## src/rtl/adsr_voice_scheduler.sv

```systemverilog
// adsr_voice_scheduler
// Shares one ADSR envelope-step datapath across NUM_VOICES voices. Note-on and
// note-off strobes are latched as pending flags per voice. Each i_tick starts
// a sweep that steps one voice per clock and streams the updated volume and
// state to the mixer one cycle later.
//
// Ports:
//   clk, rst                 clock, asynchronous active-high reset
//   i_tick                   sample strobe, starts a sweep when idle
//   i_note_on / i_note_off   event strobes for voice i_voice
//   attack_rate, decay_rate, sustain_value, release_rate   live envelope controls
//   o_vol_valid, o_voice, o_volume, o_state                per-voice result stream
//   o_busy                   sweep in progress
//   o_frame_done             pulse one cycle after the last result of a sweep
//   o_overrun                sticky flag: i_tick seen while busy
module adsr_voice_scheduler #(
  parameter int NUM_VOICES = 8,
  parameter int VIDX_W     = 3
) (
  input  logic              clk,
  input  logic              rst,
  input  logic              i_tick,
  input  logic              i_note_on,
  input  logic              i_note_off,
  input  logic [VIDX_W-1:0] i_voice,
  input  logic [6:0]        attack_rate,
  input  logic [6:0]        decay_rate,
  input  logic [6:0]        sustain_value,
  input  logic [6:0]        release_rate,
  output logic              o_vol_valid,
  output logic [VIDX_W-1:0] o_voice,
  output logic [17:0]       o_volume,
  output logic [2:0]        o_state,
  output logic              o_busy,
  output logic              o_frame_done,
  output logic              o_overrun
);

  typedef enum logic [2:0] {
    BLANK   = 3'd0,
    ATTACK  = 3'd1,
    DECAY   = 3'd2,
    SUSTAIN = 3'd3,
    RELEASE = 3'd4
  } vstate_t;

  typedef enum logic [0:0] {
    IDLE  = 1'b0,
    SWEEP = 1'b1
  } fsm_t;

  localparam logic [17:0]       VOL_MAX = 18'h1FFFF;
  localparam logic [VIDX_W-1:0] LAST_V  = VIDX_W'(NUM_VOICES - 1);

  fsm_t              fsm_r;
  logic [VIDX_W-1:0] k_r;
  logic              done_pend_r;
  vstate_t           state_mem [NUM_VOICES];
  logic [17:0]       vol_mem   [NUM_VOICES];
  logic [NUM_VOICES-1:0] press_r;
  logic [NUM_VOICES-1:0] rel_r;

  vstate_t               cur_state_s;
  logic [17:0]           cur_vol_s;
  logic                  p_s;
  logic                  r_s;
  logic [17:0]           sus_s;
  logic [18:0]           sum_s;
  vstate_t               next_state_s;
  logic [17:0]           next_vol_s;
  logic [NUM_VOICES-1:0] on_mask_s;
  logic [NUM_VOICES-1:0] off_mask_s;
  logic [NUM_VOICES-1:0] clr_mask_s;

  // Envelope step for the voice selected by the sweep counter
  always_comb begin
    cur_state_s  = state_mem[k_r];
    cur_vol_s    = vol_mem[k_r];
    p_s          = press_r[k_r];
    r_s          = rel_r[k_r];
    sus_s        = {1'b0, sustain_value, 10'd0};
    sum_s        = {1'b0, cur_vol_s} + {12'd0, attack_rate};
    next_state_s = cur_state_s;
    next_vol_s   = 18'd0;
    case (cur_state_s)
      BLANK: begin
        if (p_s) next_state_s = ATTACK;
        else     next_state_s = BLANK;
        next_vol_s = 18'd0;
      end
      ATTACK: begin
        if (r_s)                     next_state_s = RELEASE;
        else if (cur_vol_s >= VOL_MAX) next_state_s = DECAY;
        else                         next_state_s = ATTACK;
        // Saturate at full scale rather than wrapping into bit 17
        if (sum_s > {1'b0, VOL_MAX}) next_vol_s = VOL_MAX;
        else                         next_vol_s = sum_s[17:0];
      end
      DECAY: begin
        if (r_s)                  next_state_s = RELEASE;
        else if (p_s)             next_state_s = ATTACK;
        else if (cur_vol_s < sus_s) next_state_s = SUSTAIN;
        else                      next_state_s = DECAY;
        next_vol_s = cur_vol_s - {11'd0, decay_rate};
      end
      SUSTAIN: begin
        if (p_s)      next_state_s = ATTACK;
        else if (r_s) next_state_s = RELEASE;
        else          next_state_s = SUSTAIN;
        next_vol_s = sus_s;
      end
      RELEASE: begin
        // Underflow below zero wraps and sets bit 17; that voice retires next sweep
        if (p_s)               next_state_s = ATTACK;
        else if (cur_vol_s[17]) next_state_s = BLANK;
        else                   next_state_s = RELEASE;
        next_vol_s = cur_vol_s - {11'd0, release_rate};
      end
      default: begin
        next_state_s = BLANK;
        next_vol_s   = 18'd0;
      end
    endcase
  end

  // Event set masks and the write-back clear mask for the voice being stepped
  always_comb begin
    on_mask_s  = '0;
    off_mask_s = '0;
    clr_mask_s = '0;
    if (i_note_on) on_mask_s[i_voice] = 1'b1;
    else           on_mask_s = '0;
    if (i_note_off) off_mask_s[i_voice] = 1'b1;
    else            off_mask_s = '0;
    if (fsm_r == SWEEP) clr_mask_s[k_r] = 1'b1;
    else                clr_mask_s = '0;
  end

  // Pending flags: a new event in the same cycle as write-back survives the clear
  always_ff @(posedge clk or posedge rst) begin
    if (rst) begin
      press_r <= '0;
      rel_r   <= '0;
    end else begin
      press_r <= (press_r & ~clr_mask_s) | on_mask_s;
      rel_r   <= (rel_r & ~clr_mask_s) | off_mask_s;
    end
  end

  // Sweep FSM, per-voice state write-back and registered result stream
  always_ff @(posedge clk or posedge rst) begin
    if (rst) begin
      fsm_r        <= IDLE;
      k_r          <= '0;
      done_pend_r  <= 1'b0;
      o_vol_valid  <= 1'b0;
      o_voice      <= '0;
      o_volume     <= 18'd0;
      o_state      <= 3'd0;
      o_busy       <= 1'b0;
      o_frame_done <= 1'b0;
      o_overrun    <= 1'b0;
      for (int v = 0; v < NUM_VOICES; v++) begin
        state_mem[v] <= BLANK;
        vol_mem[v]   <= 18'd0;
      end
    end else begin
      o_vol_valid  <= 1'b0;
      o_frame_done <= done_pend_r;
      done_pend_r  <= 1'b0;
      case (fsm_r)
        IDLE: begin
          if (i_tick) begin
            fsm_r  <= SWEEP;
            k_r    <= '0;
            o_busy <= 1'b1;
          end else begin
            fsm_r  <= IDLE;
          end
        end
        SWEEP: begin
          if (i_tick) o_overrun <= 1'b1;
          else        o_overrun <= o_overrun;
          state_mem[k_r] <= next_state_s;
          vol_mem[k_r]   <= next_vol_s;
          o_vol_valid    <= 1'b1;
          o_voice        <= k_r;
          // Underflowed volumes read as silence; the stored value is kept
          o_volume       <= next_vol_s[17] ? 18'd0 : next_vol_s;
          o_state        <= next_state_s;
          if (k_r == LAST_V) begin
            fsm_r       <= IDLE;
            o_busy      <= 1'b0;
            done_pend_r <= 1'b1;
          end else begin
            k_r <= k_r + VIDX_W'(1);
          end
        end
        default: begin
          fsm_r  <= IDLE;
          o_busy <= 1'b0;
        end
      endcase
    end
  end

endmodule

```

## config.mk

```make
export PLATFORM = asap7
export DESIGN_NAME = adsr_voice_scheduler
export DESIGN_NICKNAME = d
export VERILOG_FILES = /design/src/rtl/adsr_voice_scheduler.sv
export SDC_FILE = /design/constraint.sdc
export NUM_CORES = 1
export LEC_CHECK = 0
export ABC_AREA = 1
export BUFFER_PORTS_ARGS = -buffer_cell BUFx2_ASAP7_75t_R
export CELL_PAD_IN_SITES_DETAIL_PLACEMENT = 1
export CELL_PAD_IN_SITES_GLOBAL_PLACEMENT = 2
export CORE_ASPECT_RATIO = 0.7
export CORE_MARGIN = 0.75
export CORE_UTILIZATION = 40
export CORNER = TC
export CTS_CLUSTER_DIAMETER = 30
export DETAILED_ROUTE_END_ITERATION = 16
export MAX_ROUTING_LAYER = M5
export PLACE_DENSITY_LB_ADDON = 0.2
export SETUP_SLACK_MARGIN = 5.0
export SKIP_LAST_GASP = 1
export SYNTH_ARGS = -nofsm -noshare
export SYNTH_HDL_FRONTEND = slang
export SYNTH_SLANG_ARGS = --single-unit
```

## constraint.sdc

```tcl
# times in ps, capacitances in fF
create_clock -name clk -period 700 [get_ports clk]
set_clock_uncertainty 5 [all_clocks]
set_input_delay 0 -clock clk [delete_from_list [all_inputs] [get_ports clk]]
set_output_delay 0 -clock clk [all_outputs]
set_load 2 [all_outputs]
```

## asap7_excerpts/config.mk

```make
# From asap7/config.mk (excerpt)
# A value set with ?= is a default, which the design's own settings replace.
export DONT_USE_CELLS          = *x1p*_ASAP7* *xp*_ASAP7*
export DONT_USE_CELLS          += SDF* ICG*
export MIN_ROUTING_LAYER       ?= M2
export MIN_CLK_ROUTING_LAYER   ?= M4
export MAX_ROUTING_LAYER       ?= M7
```

## asap7_excerpts/tech.lef

```lef
# From asap7/lef/asap7_tech_1x_201209.lef (excerpt)
LAYER M1
  TYPE ROUTING ;
  DIRECTION VERTICAL ;
  PITCH 0.036 ;
  WIDTH 0.018 ;
END M1
LAYER M2
  TYPE ROUTING ;
  DIRECTION HORIZONTAL ;
  WIDTH 0.018 ;
  PITCH 0.045 0.036 ;
END M2
LAYER M3
  TYPE ROUTING ;
  DIRECTION VERTICAL ;
  PITCH 0.036 ;
  WIDTH 0.018 ;
END M3
LAYER M4
  TYPE ROUTING ;
  DIRECTION HORIZONTAL ;
  PITCH 0.048 ;
  WIDTH 0.024 ;
END M4
LAYER M5
  TYPE ROUTING ;
  DIRECTION VERTICAL ;
  PITCH 0.048 ;
  WIDTH 0.024 ;
END M5
LAYER M6
  TYPE ROUTING ;
  DIRECTION HORIZONTAL ;
  PITCH 0.064 ;
  WIDTH 0.032 ;
END M6
LAYER M7
  TYPE ROUTING ;
  DIRECTION VERTICAL ;
  PITCH 0.064 ;
  WIDTH 0.032 ;
  TYPE ROUTING ;
  DIRECTION VERTICAL ;
END M7
# From asap7/lef/asap7sc7p5t_28_R_1x_220121a.lef (excerpt)
SITE asap7sc7p5t
  CLASS CORE ;
  SIZE 0.054 BY 0.270 ;
END asap7sc7p5t
```

## asap7_excerpts/setRC.tcl

```tcl
# From asap7/setRC.tcl (excerpt)
# Resistance in kohm and capacitance in fF, per um of wire. Final timing uses extracted values instead.
set_layer_rc -layer M2 -resistance 4.62311E-02 -capacitance 1.84542E-01
set_layer_rc -layer M3 -resistance 3.63251E-02 -capacitance 1.53955E-01
set_layer_rc -layer M4 -resistance 2.03083E-02 -capacitance 1.89434E-01
set_layer_rc -layer M5 -resistance 1.93005E-02 -capacitance 1.71593E-01
set_layer_rc -layer M6 -resistance 1.18619E-02 -capacitance 1.76146E-01
set_layer_rc -layer M7 -resistance 1.25311E-02 -capacitance 1.47030E-01
set_wire_rc -signal -resistance 3.23151E-02 -capacitance 1.73323E-01
set_wire_rc -clock -resistance 5.13971E-02 -capacitance 1.44549E-01
```

## asap7_excerpts/cells.lib

```liberty
/* An excerpt, not the whole library; the values are those that the flow read. Cells: for some kinds
   of gate, the type with the most instances after synthesis of run 1. It also covers part of the
   worst setup path after synthesis of run 1. Some of that path's arcs have their delay table, with
   only the index points near the path's slews and loads. Further tables are examples, with their
   first few index points only. All files have the units and conditions of the first. Other cells,
   attributes and tables are omitted. */
/* asap7/lib/NLDM/asap7sc7p5t_AO_RVT_TT_nldm_211120.lib.gz */
library (asap7sc7p5t_AO_RVT_TT_nldm_211120) {
  delay_model : table_lookup;
  capacitive_load_unit (1,ff);
  leakage_power_unit : "1pW";
  time_unit : "1ps";
  voltage_unit : "1V";
  nom_temperature : 25;
  nom_voltage : 0.7;
  operating_conditions (PVT_0P7V_25C) {
    process : 1;
    temperature : 25;
    voltage : 0.7;
  }
  cell (AOI21x1_ASAP7_75t_R) {
    area : 0.11664;
    leakage_power () {
      value : 126.959;
    }
    pin (Y) {
      direction : output;
      function : "(!A1 * !B) + (!A2 * !B)";
    }
    pin (A1) {
      direction : input;
      capacitance : 1.11252;
    }
    pin (A2) {
      direction : input;
      capacitance : 0.963289;
    }
    pin (B) {
      direction : input;
      capacitance : 1.13437;
    }
  }
}
/* asap7/lib/NLDM/asap7sc7p5t_INVBUF_RVT_TT_nldm_220122.lib.gz */
library (asap7sc7p5t_INVBUF_RVT_TT_nldm_211120) {
  cell (INVx1_ASAP7_75t_R) {
    area : 0.04374;
    leakage_power () {
      value : 51.1588;
    }
    pin (Y) {
      direction : output;
      function : "!A";
    }
    pin (A) {
      direction : input;
      capacitance : 0.619928;
    }
  }
}
/* asap7/lib/NLDM/asap7sc7p5t_SEQ_RVT_TT_nldm_220123.lib */
library (asap7sc7p5t_SEQ_RVT_TT_nldm_220123) {
  power_lut_template (passive_power_template_7x1) {
    variable_1 : input_transition_time;
  }
  cell (DFFASRHQNx1_ASAP7_75t_R) {
    area : 0.37908;
    leakage_power () {
      value : 288.555;
    }
    pin (QN) {
      direction : output;
      function : "IQN";
    }
    pin (CLK) {
      direction : input;
      capacitance : 0.462899;
      internal_power () {
        when : "(!D * !RESETN * !SETN * !QN)";
        rise_power (passive_power_template_7x1) {
          index_1 ("5, 10");
          values ( \
            "0.267014, 0.264108" \
          );
        }
      }
    }
    pin (D) {
      direction : input;
      capacitance : 0.561679;
    }
    pin (RESETN) {
      direction : input;
      capacitance : 0.73979;
    }
    pin (SETN) {
      direction : input;
      capacitance : 1.07945;
    }
    ff (IQN,IQNN) {
      clear : "!SETN";
      clocked_on : "CLK";
      next_state : "!D";
      preset : "!RESETN";
    }
  }
}
/* asap7/lib/NLDM/asap7sc7p5t_SIMPLE_RVT_TT_nldm_211120.lib.gz */
library (asap7sc7p5t_SIMPLE_RVT_TT_nldm_211120) {
  lu_table_template (delay_template_7x7_x1) {
    variable_1 : input_net_transition;
    variable_2 : total_output_net_capacitance;
  }
  cell (AND3x1_ASAP7_75t_R) {
    area : 0.08748;
    pin (Y) {
      direction : output;
      function : "(A * B * C)";
      timing () {
        related_pin : "C";
        timing_sense : positive_unate;
        timing_type : combinational;
        cell_fall (delay_template_7x7_x1) {
          index_1 ("10, 20, 40");
          index_2 ("1.44, 2.88, 5.76");
          values ( \
            "19.7513, 24.6789, 34.1354", \
            "23.1757, 28.1149, 37.596", \
            "28.7748, 33.8401, 43.3522" \
          );
        }
      }
    }
    pin (A) {
      direction : input;
      capacitance : 0.589755;
    }
    pin (B) {
      direction : input;
      capacitance : 0.553015;
    }
    pin (C) {
      direction : input;
      capacitance : 0.55229;
    }
  }
  cell (NAND3x1_ASAP7_75t_R) {
    area : 0.16038;
    pin (Y) {
      direction : output;
      function : "(!A) + (!B) + (!C)";
      timing () {
        related_pin : "C";
        timing_sense : negative_unate;
        timing_type : combinational;
        cell_fall (delay_template_7x7_x1) {
          index_1 ("10, 20, 40, 80");
          index_2 ("1.44, 2.88, 5.76");
          values ( \
            "12.2665, 16.32, 24.3774", \
            "14.1592, 18.3681, 26.4373", \
            "16.7711, 21.4005, 29.9512", \
            "20.2174, 25.7189, 35.3812" \
          );
        }
      }
    }
    pin (A) {
      direction : input;
      capacitance : 1.29358;
    }
    pin (B) {
      direction : input;
      capacitance : 1.26033;
    }
    pin (C) {
      direction : input;
      capacitance : 1.208;
    }
  }
  cell (NOR2x1_ASAP7_75t_R) {
    area : 0.08748;
    leakage_power () {
      value : 82.0628;
    }
    pin (Y) {
      direction : output;
      function : "(!A * !B)";
      timing () {
        related_pin : "B";
        timing_sense : negative_unate;
        timing_type : combinational;
        cell_rise (delay_template_7x7_x1) {
          index_1 ("10, 20, 40");
          index_2 ("5.76, 11.52");
          values ( \
            "29.6078, 52.0548", \
            "32.8967, 55.2697", \
            "39.4473, 61.8779" \
          );
        }
      }
    }
    pin (A) {
      direction : input;
      capacitance : 1.00136;
    }
    pin (B) {
      direction : input;
      capacitance : 1.01718;
    }
  }
  cell (OR3x1_ASAP7_75t_R) {
    area : 0.08748;
    pin (Y) {
      direction : output;
      function : "(A) + (B) + (C)";
      timing () {
        related_pin : "C";
        timing_sense : positive_unate;
        timing_type : combinational;
        cell_fall (delay_template_7x7_x1) {
          index_1 ("10, 20");
          index_2 ("0.72, 1.44");
          values ( \
            "29.074, 32.6708", \
            "31.1625, 34.7543" \
          );
        }
      }
    }
    pin (A) {
      direction : input;
      capacitance : 0.591509;
    }
    pin (B) {
      direction : input;
      capacitance : 0.553062;
    }
    pin (C) {
      direction : input;
      capacitance : 0.553348;
    }
  }
}
```

# --- Use of the excerpt's cells after synthesis of run 1 ---
synth_cells_by_type:
  columns: ["cell", "n", "area_um2"]
  rows:
  - ["AOI21x1", 249, 29.043]
  - ["INVx1", 232, 10.148]
  - ["DFFASRHQNx1", 216, 81.881]
  - ["NOR2x1", 193, 16.884]
  - ["NAND3x1", 21, 3.368]
  - ["AND3x1", 21, 1.837]
  - ["OR3x1", 2, 0.175]
  - ["types not in the excerpt (36)", 651, 68.249]
  - ["total", 1585, 211.585]

# --- Cell delays on the worst setup path before layout of run 1 ---
# Ideal clock, no wire load.
synth_path_start:
  path_kind: "register to register"
  launch_clock_arrival_ps: 0.0
synth_path_arcs:
  columns: ["cell", "arc", "edges", "input_slew_ps", "fanout", "load_cap_fF", "arc_delay_ps", "t_out_ps"]
  rows:
  - ["DFFASRHQNx1", "CLK -> QN", "rise -> fall", 0.0, 3, 4.23, 71.8, 71.8]
  - ["BUFx4f", "A -> Y", "fall -> fall", 46.8, 10, 9.91, 37.6, 109.4]
  - ["BUFx4f", "A -> Y", "fall -> fall", 22.1, 10, 9.15, 29.7, 139.1]
  - ["BUFx3", "A -> Y", "fall -> fall", 20.0, 10, 6.57, 28.9, 168.0]
  - ["OR3x1", "C -> Y", "fall -> fall", 19.3, 1, 0.54, 30.1, 198.1]
  - ["AND3x1", "C -> Y", "fall -> fall", 10.9, 3, 3.28, 26.3, 224.4]
  - ["NOR2x1", "B -> Y", "fall -> rise", 24.8, 6, 7.39, 40.8, 265.2]
  - ["FAx1", "B -> CON", "rise -> fall", 68.0, 1, 0.62, 30.8, 296.0]
  - ["INVx1", "A -> Y", "fall -> rise", 33.5, 2, 1.77, 20.6, 316.6]
  - ["NAND3x1", "C -> Y", "rise -> fall", 24.1, 2, 1.51, 14.9, 331.5]
  - ["AOI21x1", "A2 -> Y", "fall -> rise", 19.4, 4, 3.44, 24.8, 356.3]
  - ["INVx1", "A -> Y", "rise -> fall", 38.4, 1, 1.00, 14.8, 371.0]
  - ["NOR2x1", "A -> Y", "fall -> rise", 16.0, 1, 0.95, 13.5, 384.5]
  - ["OAI21x1", "A2 -> Y", "rise -> fall", 14.0, 2, 1.90, 13.5, 398.1]
  - ["OAI21x1", "A2 -> Y", "fall -> rise", 26.4, 8, 7.90, 44.1, 442.1]
  - ["BUFx6f", "A -> Y", "rise -> rise", 75.2, 10, 8.00, 35.0, 477.1]
  - ["OAI21x1", "A1 -> Y", "rise -> fall", 18.0, 1, 0.99, 11.0, 488.1]
  - ["NAND2x1", "B -> Y", "fall -> rise", 17.6, 1, 1.13, 14.5, 502.6]
  - ["AOI21x1", "B -> Y", "rise -> fall", 18.0, 9, 8.65, 30.9, 533.5]
  - ["AOI21x1", "A2 -> Y", "fall -> rise", 59.8, 1, 0.56, 19.1, 552.7]
synth_capture:
  t_arrival_ps: 552.7
  t_required_ps: 666.5
  path_slack_ps: 113.9

==> flow_summary_export.csv, run 1 <==
group,metric,value,unit
clock_tree,clk_latency,85,ps
sta,drv_slew,0,
sta,fin_crit,669.4,ps
sta,relSlewSlack,0.2125,
worst_hold_path,min_path_type,"in2reg",
sta,grt_setup_unrepaired,"no",
yosys,synthFlopType,"DFFASRHQNx1",
layout,regArea,81.88,um2
global_routing,grt_use_m2,0.2995,
routing,drc,0,
worst_setup_path,worstPathRequired,768,ps
sta,finalSetupViolCount,0,
sta,setup_slack,30.63,ps
global_routing,grt_pass1_wl,8.503,mm
yosys,synth_seq_cells,216,
routing,drt_iter0_markers,265,
worst_setup_path,critPathLaunchType,"flip-flop",
die,ios,64,
die,rows,71,
clock_tree,cts_setup_buffers,0,
clock_tree,clockBufferDepth,3,
yosys,netlist_instances,1585,
die,die_h,20.74,um
yosys,yosys.area.top_type,"DFFASRHQNx1",
yosys,ys_seq_area_frac,0.3870,
global_routing,grt_use_m4,0.02202,
clock_tree,cts_tree,"done",
placement,gp_congestion,0.6526,
placement,port_buffers,62,
routing,antenna_left,0,
die,start_util,0.4024,
worst_setup_path,end_kind,"flip-flop",
clock_tree,h-tree-depth,1,
layout,nets,1907,
layout,multiInputGateArea,110.3,um2
clock_tree,numCtsBuffers,14,
sta,finalCritPeriodShare,0.9562,
job,maxCapViolCount,0,
sta,clock.fmax,1494,MHz
layout,area_delta_synth_final,10.98,%
layout,drive_above_1_share,0.1925,
yosys,yosys_warnings,1,
routing,routedWlPerCell,2.775,um
yosys,syn_area,211.6,um2
global_routing,grt.overflow.total,0,
die,core,525.9,um2
clock_tree,cts_root_buf,"BUFx8",
global_routing,grt.total_usage,0.1500,
placement,hpwl,4.016,mm
sta,worst_pin_slew,252.0,ps
yosys,synth_cell_types,43,
layout,fillers,3432,
worst_setup_path,arrival,737,ps
routing,wirelength,5.697,mm
layout,insertedDiodeCount,0,
yosys,ys_async_sr_fraction,1.000,
clock_tree,cts_hold_buf,42,
clock_tree,path_clk_slew,17,ps
placement,place_ws,56.21,ps
die,die_w,28.99,um
sta,setup_tns,0,ps
routing,vias,15180,
clock_tree,post_cts_resized,0,
status,status,"completed",
global_routing,grt_util_m3,0.2315,
worst_setup_path,path_max_fanout,54,
global_routing,grt_busiest_layer,"M2",
sta,hold_viol_final,0,
die,design.die.area,601.3,um2
yosys,synth.area.top_cells,"DFFASRHQNx1 39%, AOI21x1 14%, NOR2x1 8.0%, OAI21x1 6.4%, INVx1 4.8%",
yosys,synth_top_cell_area_share,0.3870,
yosys,avgSynthCellArea,0.1335,um2
routing,routed_via_density,7.394,
routing,first_pass_iters,4,
worst_setup_path,crit_type,"reg2reg",
global_routing,grt_max_degree,122,
clock_tree,clock_sinks,216,
global_routing,grt_pass1_vias,14090,
## cells by family after synthesis
logic type / Yosys count / synth area share
buffers and inverters: 329 / 0.09130
flip-flops: 216 / 0.3870
other: 2 / 0.0004135
AO/OA/AOI/OAI: 527 / 0.2835
XOR/XNOR: 17 / 0.01289
AND/OR/NAND/NOR: 491 / 0.2224
adder cells (fa/ha/maj): 3 / 0.002550
## layout by cell type (no fill, tap or decap), types with 27 or more instances in the layout
cell type and instances:
AOI21x1 249, INVx1 231, DFFASRHQNx1 216, TIEHIx1 216
NOR2x1 193, OAI21x1 117, NAND2x1 110, BUFx2 106
AND2x2 101, AO21x1 67, OA21x2 41, BUFx3 27
## synth_stat cells (17+ instances only)
cell	count
XOR2x2	17
DFFASRHQNx1	216
NAND2x1	110
NOR2x1	193
INVx1	232
OAI21x1	117
AND3x1	21
NOR2x2	17
AOI21x1	249
BUFx2	53
OA21x2	41
NAND3x1	21
AND2x2	101
AO21x1	67
## layer usage
metal	routed length (um)	vias up
M4	434	85
M3	2742	693
M6	0	0
M7	0	-
M2	2456	8958
M5	63	0
M1	-	5443
## worst max-delay path, cell delays in order, from the launching register on
cell	delay (ps)
DFFASRHQNx1	90
BUFx6f	44
NOR2x1	40
OAI21x1	19
AO21x1	39
AOI21x1	28
FAx1	27
INVx1	20
NAND3x1	26
AOI21x1	23
INVx1	16
NOR2x1	15
OAI21x1	18
OAI21x1	31
BUFx6f	36
OAI21x1	18
OAI21x1	15
AOI21x1	55
AOI21x1	20
## cell type report
cell class / instances / share of cell area
Multi-Input combinational cell: 1038 / 0.4697
Sequential cell: 216 / 0.3487
Timing Repair Buffer: 142 / 0.05091
Inverter: 240 / 0.04582
Tie cell: 217 / 0.04042
Tap cell: 178 / 0.02210
Clock buffer: 20 / 0.02148
Clock inverter: 2 / 0.0008692
## final timing paths
| kind | startpoint | end | slack, ps | cells after the start |
|---|---|---|---|---|
| worst max-delay path | k_r[0] | vol_mem[102] | 31 | 18 |
| worst min register to register | done_pend_r | o_frame_done | 43 | 1 |
| min in group asynchronous | rst | vol_mem[51] | 4 | 7 |
| max in group asynchronous | rst | vol_mem[25] | 545 | 8 |
| worst min-delay path | sustain_value[2] | vol_mem[102] | 3 | 5 |
| worst max register to register | k_r[0] | vol_mem[102] | 31 | 18 |
## registers in the layout, indices dropped and copies added (netlist names)
name          cells
o_vol_valid       1
k_r               3
state_mem        24
fsm_r             1
press_r           8
o_volume         17
o_voice           3
vol_mem         144
o_overrun         1
done_pend_r       1
o_busy            1
o_state           3
o_frame_done      1
rel_r             8
## through the flow
step                utilization  area (um2)  cells  hold slack [ps]
finish                   0.4465       234.8   2053            2.585
global route             0.4465       234.8   2053            1.054
CTS                      0.4457       234.4   2052           0.5276
detailed placement       0.4299       226.1   1988            13.81
global placement         0.4299       226.1   1988            14.47
floorplan                     -       221.0   1800            2.176
Power of run 1 is left out: the tool's default activity adds up to more than one toggle a clock period on the data nets, which glitch-free logic cannot reach.
==> run 2, diff against run 1 <==
--- a/config.mk
+++ b/config.mk
@@ -8,10 +8,10 @@
 export ABC_AREA = 1
 export BUFFER_PORTS_ARGS = -buffer_cell BUFx2_ASAP7_75t_R
 export CELL_PAD_IN_SITES_DETAIL_PLACEMENT = 1
-export CELL_PAD_IN_SITES_GLOBAL_PLACEMENT = 2
+export CELL_PAD_IN_SITES_GLOBAL_PLACEMENT = 1
 export CORE_ASPECT_RATIO = 0.7
 export CORE_MARGIN = 0.75
-export CORE_UTILIZATION = 40
+export CORE_UTILIZATION = 51
 export CORNER = TC
 export CTS_CLUSTER_DIAMETER = 30
 export DETAILED_ROUTE_END_ITERATION = 16
==> run 2 against run 1 <==
Net effect:
- the run now ends with negative hold slack, negative setup slack unresolved
- non-clock buffer count is 2 lower
- die area is 20% lower
- worst hold slack worse by 4.5 ps
- critical path depth is 1 lower
- register-to-register slack worse by 54 ps
- sequential share of layout area is 0.25 points higher
- via count is 1.1% higher
- first-iteration DRC count is 3.0% lower
==> flow_summary_export.csv, run 2 (synthesis gave the netlist of run 1 again) <==
group,metric,value,unit
layout,final_cell_mix,"249 x AOI21x1, 231 x INVx1, 216 x DFFASRHQNx1, 216 x TIEHIx1, 193 x NOR2x1",
placement,place_ws,29.14,ps
clock_tree,clockBufferDepth,3,
layout,fillers,2900,
placement,gp_congestion,0.6849,
sta,hold_viol_final,1,
sta,drv_slew,0,
die,core,406.8,um2
routing,antenna_left,0,
global_routing,grt_pass1_vias,14130,
layout,largestRegisters,"vol_mem: 144 flops, state_mem: 24 flops, o_volume: 17 flops",
sta,setup_slack,-23.42,ps
clock_tree,cts_root_buf,"BUFx8",
clock_tree,clk_latency,84,ps
layout,largest_reg_flops,144,
worst_setup_path,cpPeakStageDelay,92,ps
sta,clock.fmax,1382,MHz
worst_setup_path,critPathBufInv,3,
die,rows,62,
clock_tree,cts_tree,"done",
routing,vias,15340,
global_routing,grt.overflow.total,0,
status,status,"complete, but fails checks",
die,die_w,25.84,um
global_routing,grt.total_usage,0.1797,
worst_setup_path,rr_startpoint,"k_r[0]",
worst_hold_path,min_path_type,"in2async",
worst_setup_path,arrival,777,ps
routing,first_pass_iters,4,
die,ios,64,
placement,hpwl,3.826,mm
routing,routedWlPerCell,2.716,um
layout,area_delta_synth_final,10.18,%
worst_setup_path,path_max_fanout,57,
routing,routed_via_density,7.680,
worst_setup_path,path_delay_family,"compound AO/OA/AOI/OAI gates",
die,start_util,0.5201,
layout,insertedDiodeCount,0,
worst_setup_path,crit_slowest_cell,"DFFASRHQNx1",
sta,worst_pin_slew,307.4,ps
sta,whs,-1.944,ps
layout,final_common_cell,"AOI21x1",
die,die_h,18.54,um
worst_setup_path,worst_path_most_repeated_cell,"OAI21x1",
clock_tree,h-tree-depth,1,
clock_tree,clock_sinks,216,
clock_tree,numCtsBuffers,14,
routing,drc,0,
routing,wirelength,5.426,mm
worst_setup_path,worstPathCellList,"BUFx10, NOR2x2, AOI22x1, AOI21x1, NOR2x2, BUFx3, OAI21x1, INVx1, NOR2x1, FAx1, AOI21x1, OAI21x1, OAI21x1, AND2x2, OAI21x1, AOI21x1, OAI21x1",
worst_setup_path,critPathLaunchType,"flip-flop",
sta,relSlewSlack,0.03922,
sta,fin_crit,723.4,ps
routing,drt_iter0_markers,257,
worst_setup_path,worstPathRequired,753,ps
sta,finalCritPeriodShare,1.033,
sta,finalSetupViolCount,98,
worst_setup_path,cp-startpoint,"k_r[0]",
worst_setup_path,end_kind,"flip-flop",
worst_setup_path,crit_type,"reg2reg",
global_routing,grt_pass1_wl,8.230,mm
die,design.die.area,479.2,um2
status,failed_checks,"negative hold slack, negative setup slack",
layout,nets,1905,
layout,drive_above_1_share,0.1921,
global_routing,grt_max_degree,84,
job,maxCapViolCount,0,
clock_tree,path_clk_slew,17,ps
layout,largest_register,"vol_mem",
placement,port_buffers,62,
## run 2: changes by cell type in the layout (fill, tap and decap cells not counted)
cell        delta
INVx6          +1
BUFx24         -1
BUFx3          +1
BUFx2          -2
CKINVDCx11     +1
INVx5          -2
INVx4          +1
## run 2: layout make-up
type | count | area, um2 | area share
Timing Repair Buffer | 140 | 11.43 | 0.04903
Inverter | 240 | 10.76 | 0.04615
Sequential cell | 216 | 81.88 | 0.3512
Clock inverter | 3 | 0.5832 | 0.002502
Clock buffer | 20 | 5.074 | 0.02176
Tap cell | 124 | 3.616 | 0.01551
Multi-Input combinational cell | 1038 | 110.3 | 0.4731
Tie cell | 217 | 9.492 | 0.04071
## run 2: through the flow
step	instances	hold WS, ps	utilization	area (um2)	TNS [ps]
6_report	1998	-1.944	0.5731	233.1	-1299
5_1_grt	1998	2.719	0.5731	233.1	-2591
4_1_cts	1995	1.403	0.5725	232.9	0
3_5_place_dp	1931	22.56	0.5510	224.1	0
3_3_place_gp	1931	21.66	0.5510	224.1	0
2_1_floorplan	1800	2.176	-	221.0	0
## run 2: per-layer routing
metal	up-vias	track usage	routed length [um]	part of all wire
M1	5440	-	-	-
M7	-	-	0	0
M6	0	-	0	0
M5	0	0.01093	76	0.014
M2	8872	0.3551	2135	0.39
M3	951	0.2819	2655	0.49
M4	81	0.02272	559	0.10
## run 2: path summary, 6_finish.rpt
check	to	slack (ps)	depth (start not counted)
worst max-delay path	o_volume[10]	-23	17
worst min-delay path	vol_mem[89]	-2	7
worst max register to register	o_volume[10]	-23	17
worst min register to register	o_frame_done	44	1
max in group asynchronous	vol_mem[130]	576	7
min in group clk	vol_mem[69]	3	5
## run 2: repair_timing
item                                   in CTS  in global routing
endpoints found under the hold margin     136                  0
setup buffers                               0                  3
hold buffers                               41                  0
setup endpoints to repair                   0                 10
## run 2: worst reg2reg max path, stage by stage, from the launching register on
cell and delay [ps]:
DFFASRHQNx1 92, BUFx10 47, NOR2x2 125, AOI22x1 29, AOI21x1 17, NOR2x2 24
BUFx3 47, OAI21x1 26, INVx1 21, NOR2x1 20, FAx1 37, AOI21x1 25
OAI21x1 31, OAI21x1 29, AND2x2 33, OAI21x1 16, AOI21x1 43, OAI21x1 31
Power of run 2 is left out for the same reason.
==> run 3, diff against run 2 <==
--- a/config.mk
+++ b/config.mk
@@ -6,7 +6,7 @@
 export NUM_CORES = 1
 export LEC_CHECK = 0
 export ABC_AREA = 1
-export BUFFER_PORTS_ARGS = -buffer_cell BUFx2_ASAP7_75t_R
+export BUFFER_PORTS_ARGS = -buffer_cell BUFx4_ASAP7_75t_R
 export CELL_PAD_IN_SITES_DETAIL_PLACEMENT = 1
 export CELL_PAD_IN_SITES_GLOBAL_PLACEMENT = 1
 export CORE_ASPECT_RATIO = 0.7
==> run 3 against run 2 <==
Net effect:
- the run now ends clean
- worst setup slack better by 77 ps
- via count up 0.52%
- critical path depth up 1
- largest cell class unchanged
- sequential share of layout area down 0.17 points
- worst hold slack better by 4.2 ps
- cell count down 0.35%
- register-to-register slack better by 77 ps
- maximum frequency up 12%
- non-clock buffer count down 6
==> flow_summary_export.csv, run 3 (synthesis gave the netlist of run 1 again) <==
group,metric,value,unit
clock_tree,cts_tree,"done",
die,core,406.8,um2
worst_setup_path,r2r_cells,18,
die,rows,62,
routing,drc,0,
routing,first_pass_iters,4,
sta,fin_crit,646.8,ps
layout,area_delta_synth_final,10.73,%
die,start_util,0.5201,
die,die_h,18.54,um
clock_tree,clock_sinks,216,
layout,final_common_cell,"AOI21x1",
worst_setup_path,arrival,699,ps
clock_tree,path_clk_slew,19,ps
worst_setup_path,rr_startpoint,"k_r[0]",
layout,final_cell_mix,"249 x AOI21x1, 231 x INVx1, 216 x DFFASRHQNx1, 216 x TIEHIx1, 193 x NOR2x1",
worst_setup_path,critPathLaunchType,"flip-flop",
clock_tree,h-tree-depth,1,
global_routing,grt.total_usage,0.1814,
sta,hold_viol_final,0,
worst_setup_path,cpPeakStageDelay,92,ps
global_routing,grt_pass1_vias,14280,
worst_hold_path,worstHoldStart,"sustain_value[5]",
routing,vias,15420,
layout,multiInputGateArea,110.3,um2
layout,nets,1899,
job,maxCapViolCount,0,
sta,finalSetupViolCount,0,
layout,regArea,81.88,um2
die,ios,64,
worst_hold_path,hold_depth,5,
clock_tree,cts_root_buf,"BUFx8",
worst_setup_path,crit_type,"reg2reg",
sta,drv_slew,0,
worst_setup_path,cp_num_cells,18,
layout,insertedDiodeCount,0,
worst_setup_path,critPathBufInv,4,
worst_setup_path,path_delay_family,"compound AO/OA/AOI/OAI gates",
routing,antenna_left,0,
worst_setup_path,end_kind,"flip-flop",
worst_hold_path,min_path_type,"in2reg",
routing,routedWlPerCell,2.769,um
sta,worst_pin_slew,262.7,ps
die,design.die.area,479.2,um2
layout,largest_register,"vol_mem",
sta,whs,2.299,ps
routing,routed_via_density,7.747,
layout,final_core_util,0.5760,
sta,relSlewSlack,0.1791,
placement,port_buffers,62,
layout,fillers,2932,
clock_tree,numCtsBuffers,14,
placement,hpwl,3.846,mm
clock_tree,clk_latency,86,ps
layout,largestRegisters,"vol_mem: 144 flops, state_mem: 24 flops, o_volume: 17 flops",
worst_setup_path,worstPathCellList,"BUFx3, NAND2x2, INVx2, AOI22x1, AOI21x1, NOR2x2, BUFx3, OAI21x1, INVx1, NOR2x1, FAx1, AOI21x1, OAI21x1, OAI21x1, AND2x2, OAI21x1, AOI21x1, OAI21x1",
global_routing,grt_max_degree,120,
worst_setup_path,crit_slowest_cell,"DFFASRHQNx1",
routing,wirelength,5.514,mm
sta,finalCritPeriodShare,0.9240,
layout,drive_above_1_share,0.1891,
global_routing,grt.overflow.total,0,
worst_setup_path,path_max_fanout,9,
sta,setup_tns,0,ps
clock_tree,clockBufferDepth,3,
sta,clock.fmax,1546,MHz
placement,gp_congestion,0.6774,
layout,largest_reg_flops,144,
die,die_w,25.84,um
sta,grt_setup_unrepaired,"no",
worst_setup_path,cp-startpoint,"k_r[0]",
status,status,"completed",
worst_setup_path,worstPathRequired,752,ps
worst_setup_path,worst_path_most_repeated_cell,"OAI21x1",
routing,drt_iter0_markers,229,
global_routing,grt_pass1_wl,8.286,mm
==> run 3: cell types whose count changed in the layout (fill, tap and decap cells not counted), sizes merged <==
cell	before	now
BUF	160	153
CKINVDC	1	2
INV	242	241
==> run 3: layout make-up <==
class	instances	area share
Clock buffer	19	0.02135
Clock inverter	3	0.003049
Inverter	240	0.04599
Multi-Input combinational cell	1038	0.4708
Sequential cell	216	0.3495
Tap cell	124	0.01543
Tie cell	217	0.04051
Timing Repair Buffer	134	0.05339
==> run 3: worst register-to-register path: cells and delay by family, from the launching register on <==
family	cells	stage delay (ps)
flops	1	92
simple gates	4	113
buf+inv	4	135
compound gates	9	240
fa+ha+maj	1	38
==> run 3: stage by stage <==
stage	setup slack [ps]	area, um2	instances
floorplan	101.7	221.0	1800
global placement	32.43	225.2	1925
global route	34.74	234.3	1991
CTS	19.51	233.4	1982
detailed placement	21.46	225.2	1925
finish	53.17	234.3	1991
==> run 3: layer usage <==
layer	part of all wire	vias up	routed length, um	GRT usage
M6	0	0	0	-
M2	0.38	8914	2099	0.3428
M5	0.018	0	100	0.01537
M1	-	5427	-	-
M7	0	-	0	-
M3	0.49	986	2689	0.2858
M4	0.11	97	624	0.03359
==> run 3: final timing paths <==
path                           endpoint  slack [ps]
min                         vol_mem[15]           2
max reg2reg                o_volume[10]          53
max                        o_volume[10]          53
min in group asynchronous  state_mem[2]          13
min reg2reg                o_frame_done          42
max in group asynchronous   vol_mem[76]         457
==> run 3: timing repair <==
item	in CTS	in global routing
resized for setup	0	1
hold endpoints to repair	154	21
setup endpoints to repair	0	115
hold buffers	35	1
setup buffers	0	8
Power of run 3 is left out for the same reason.
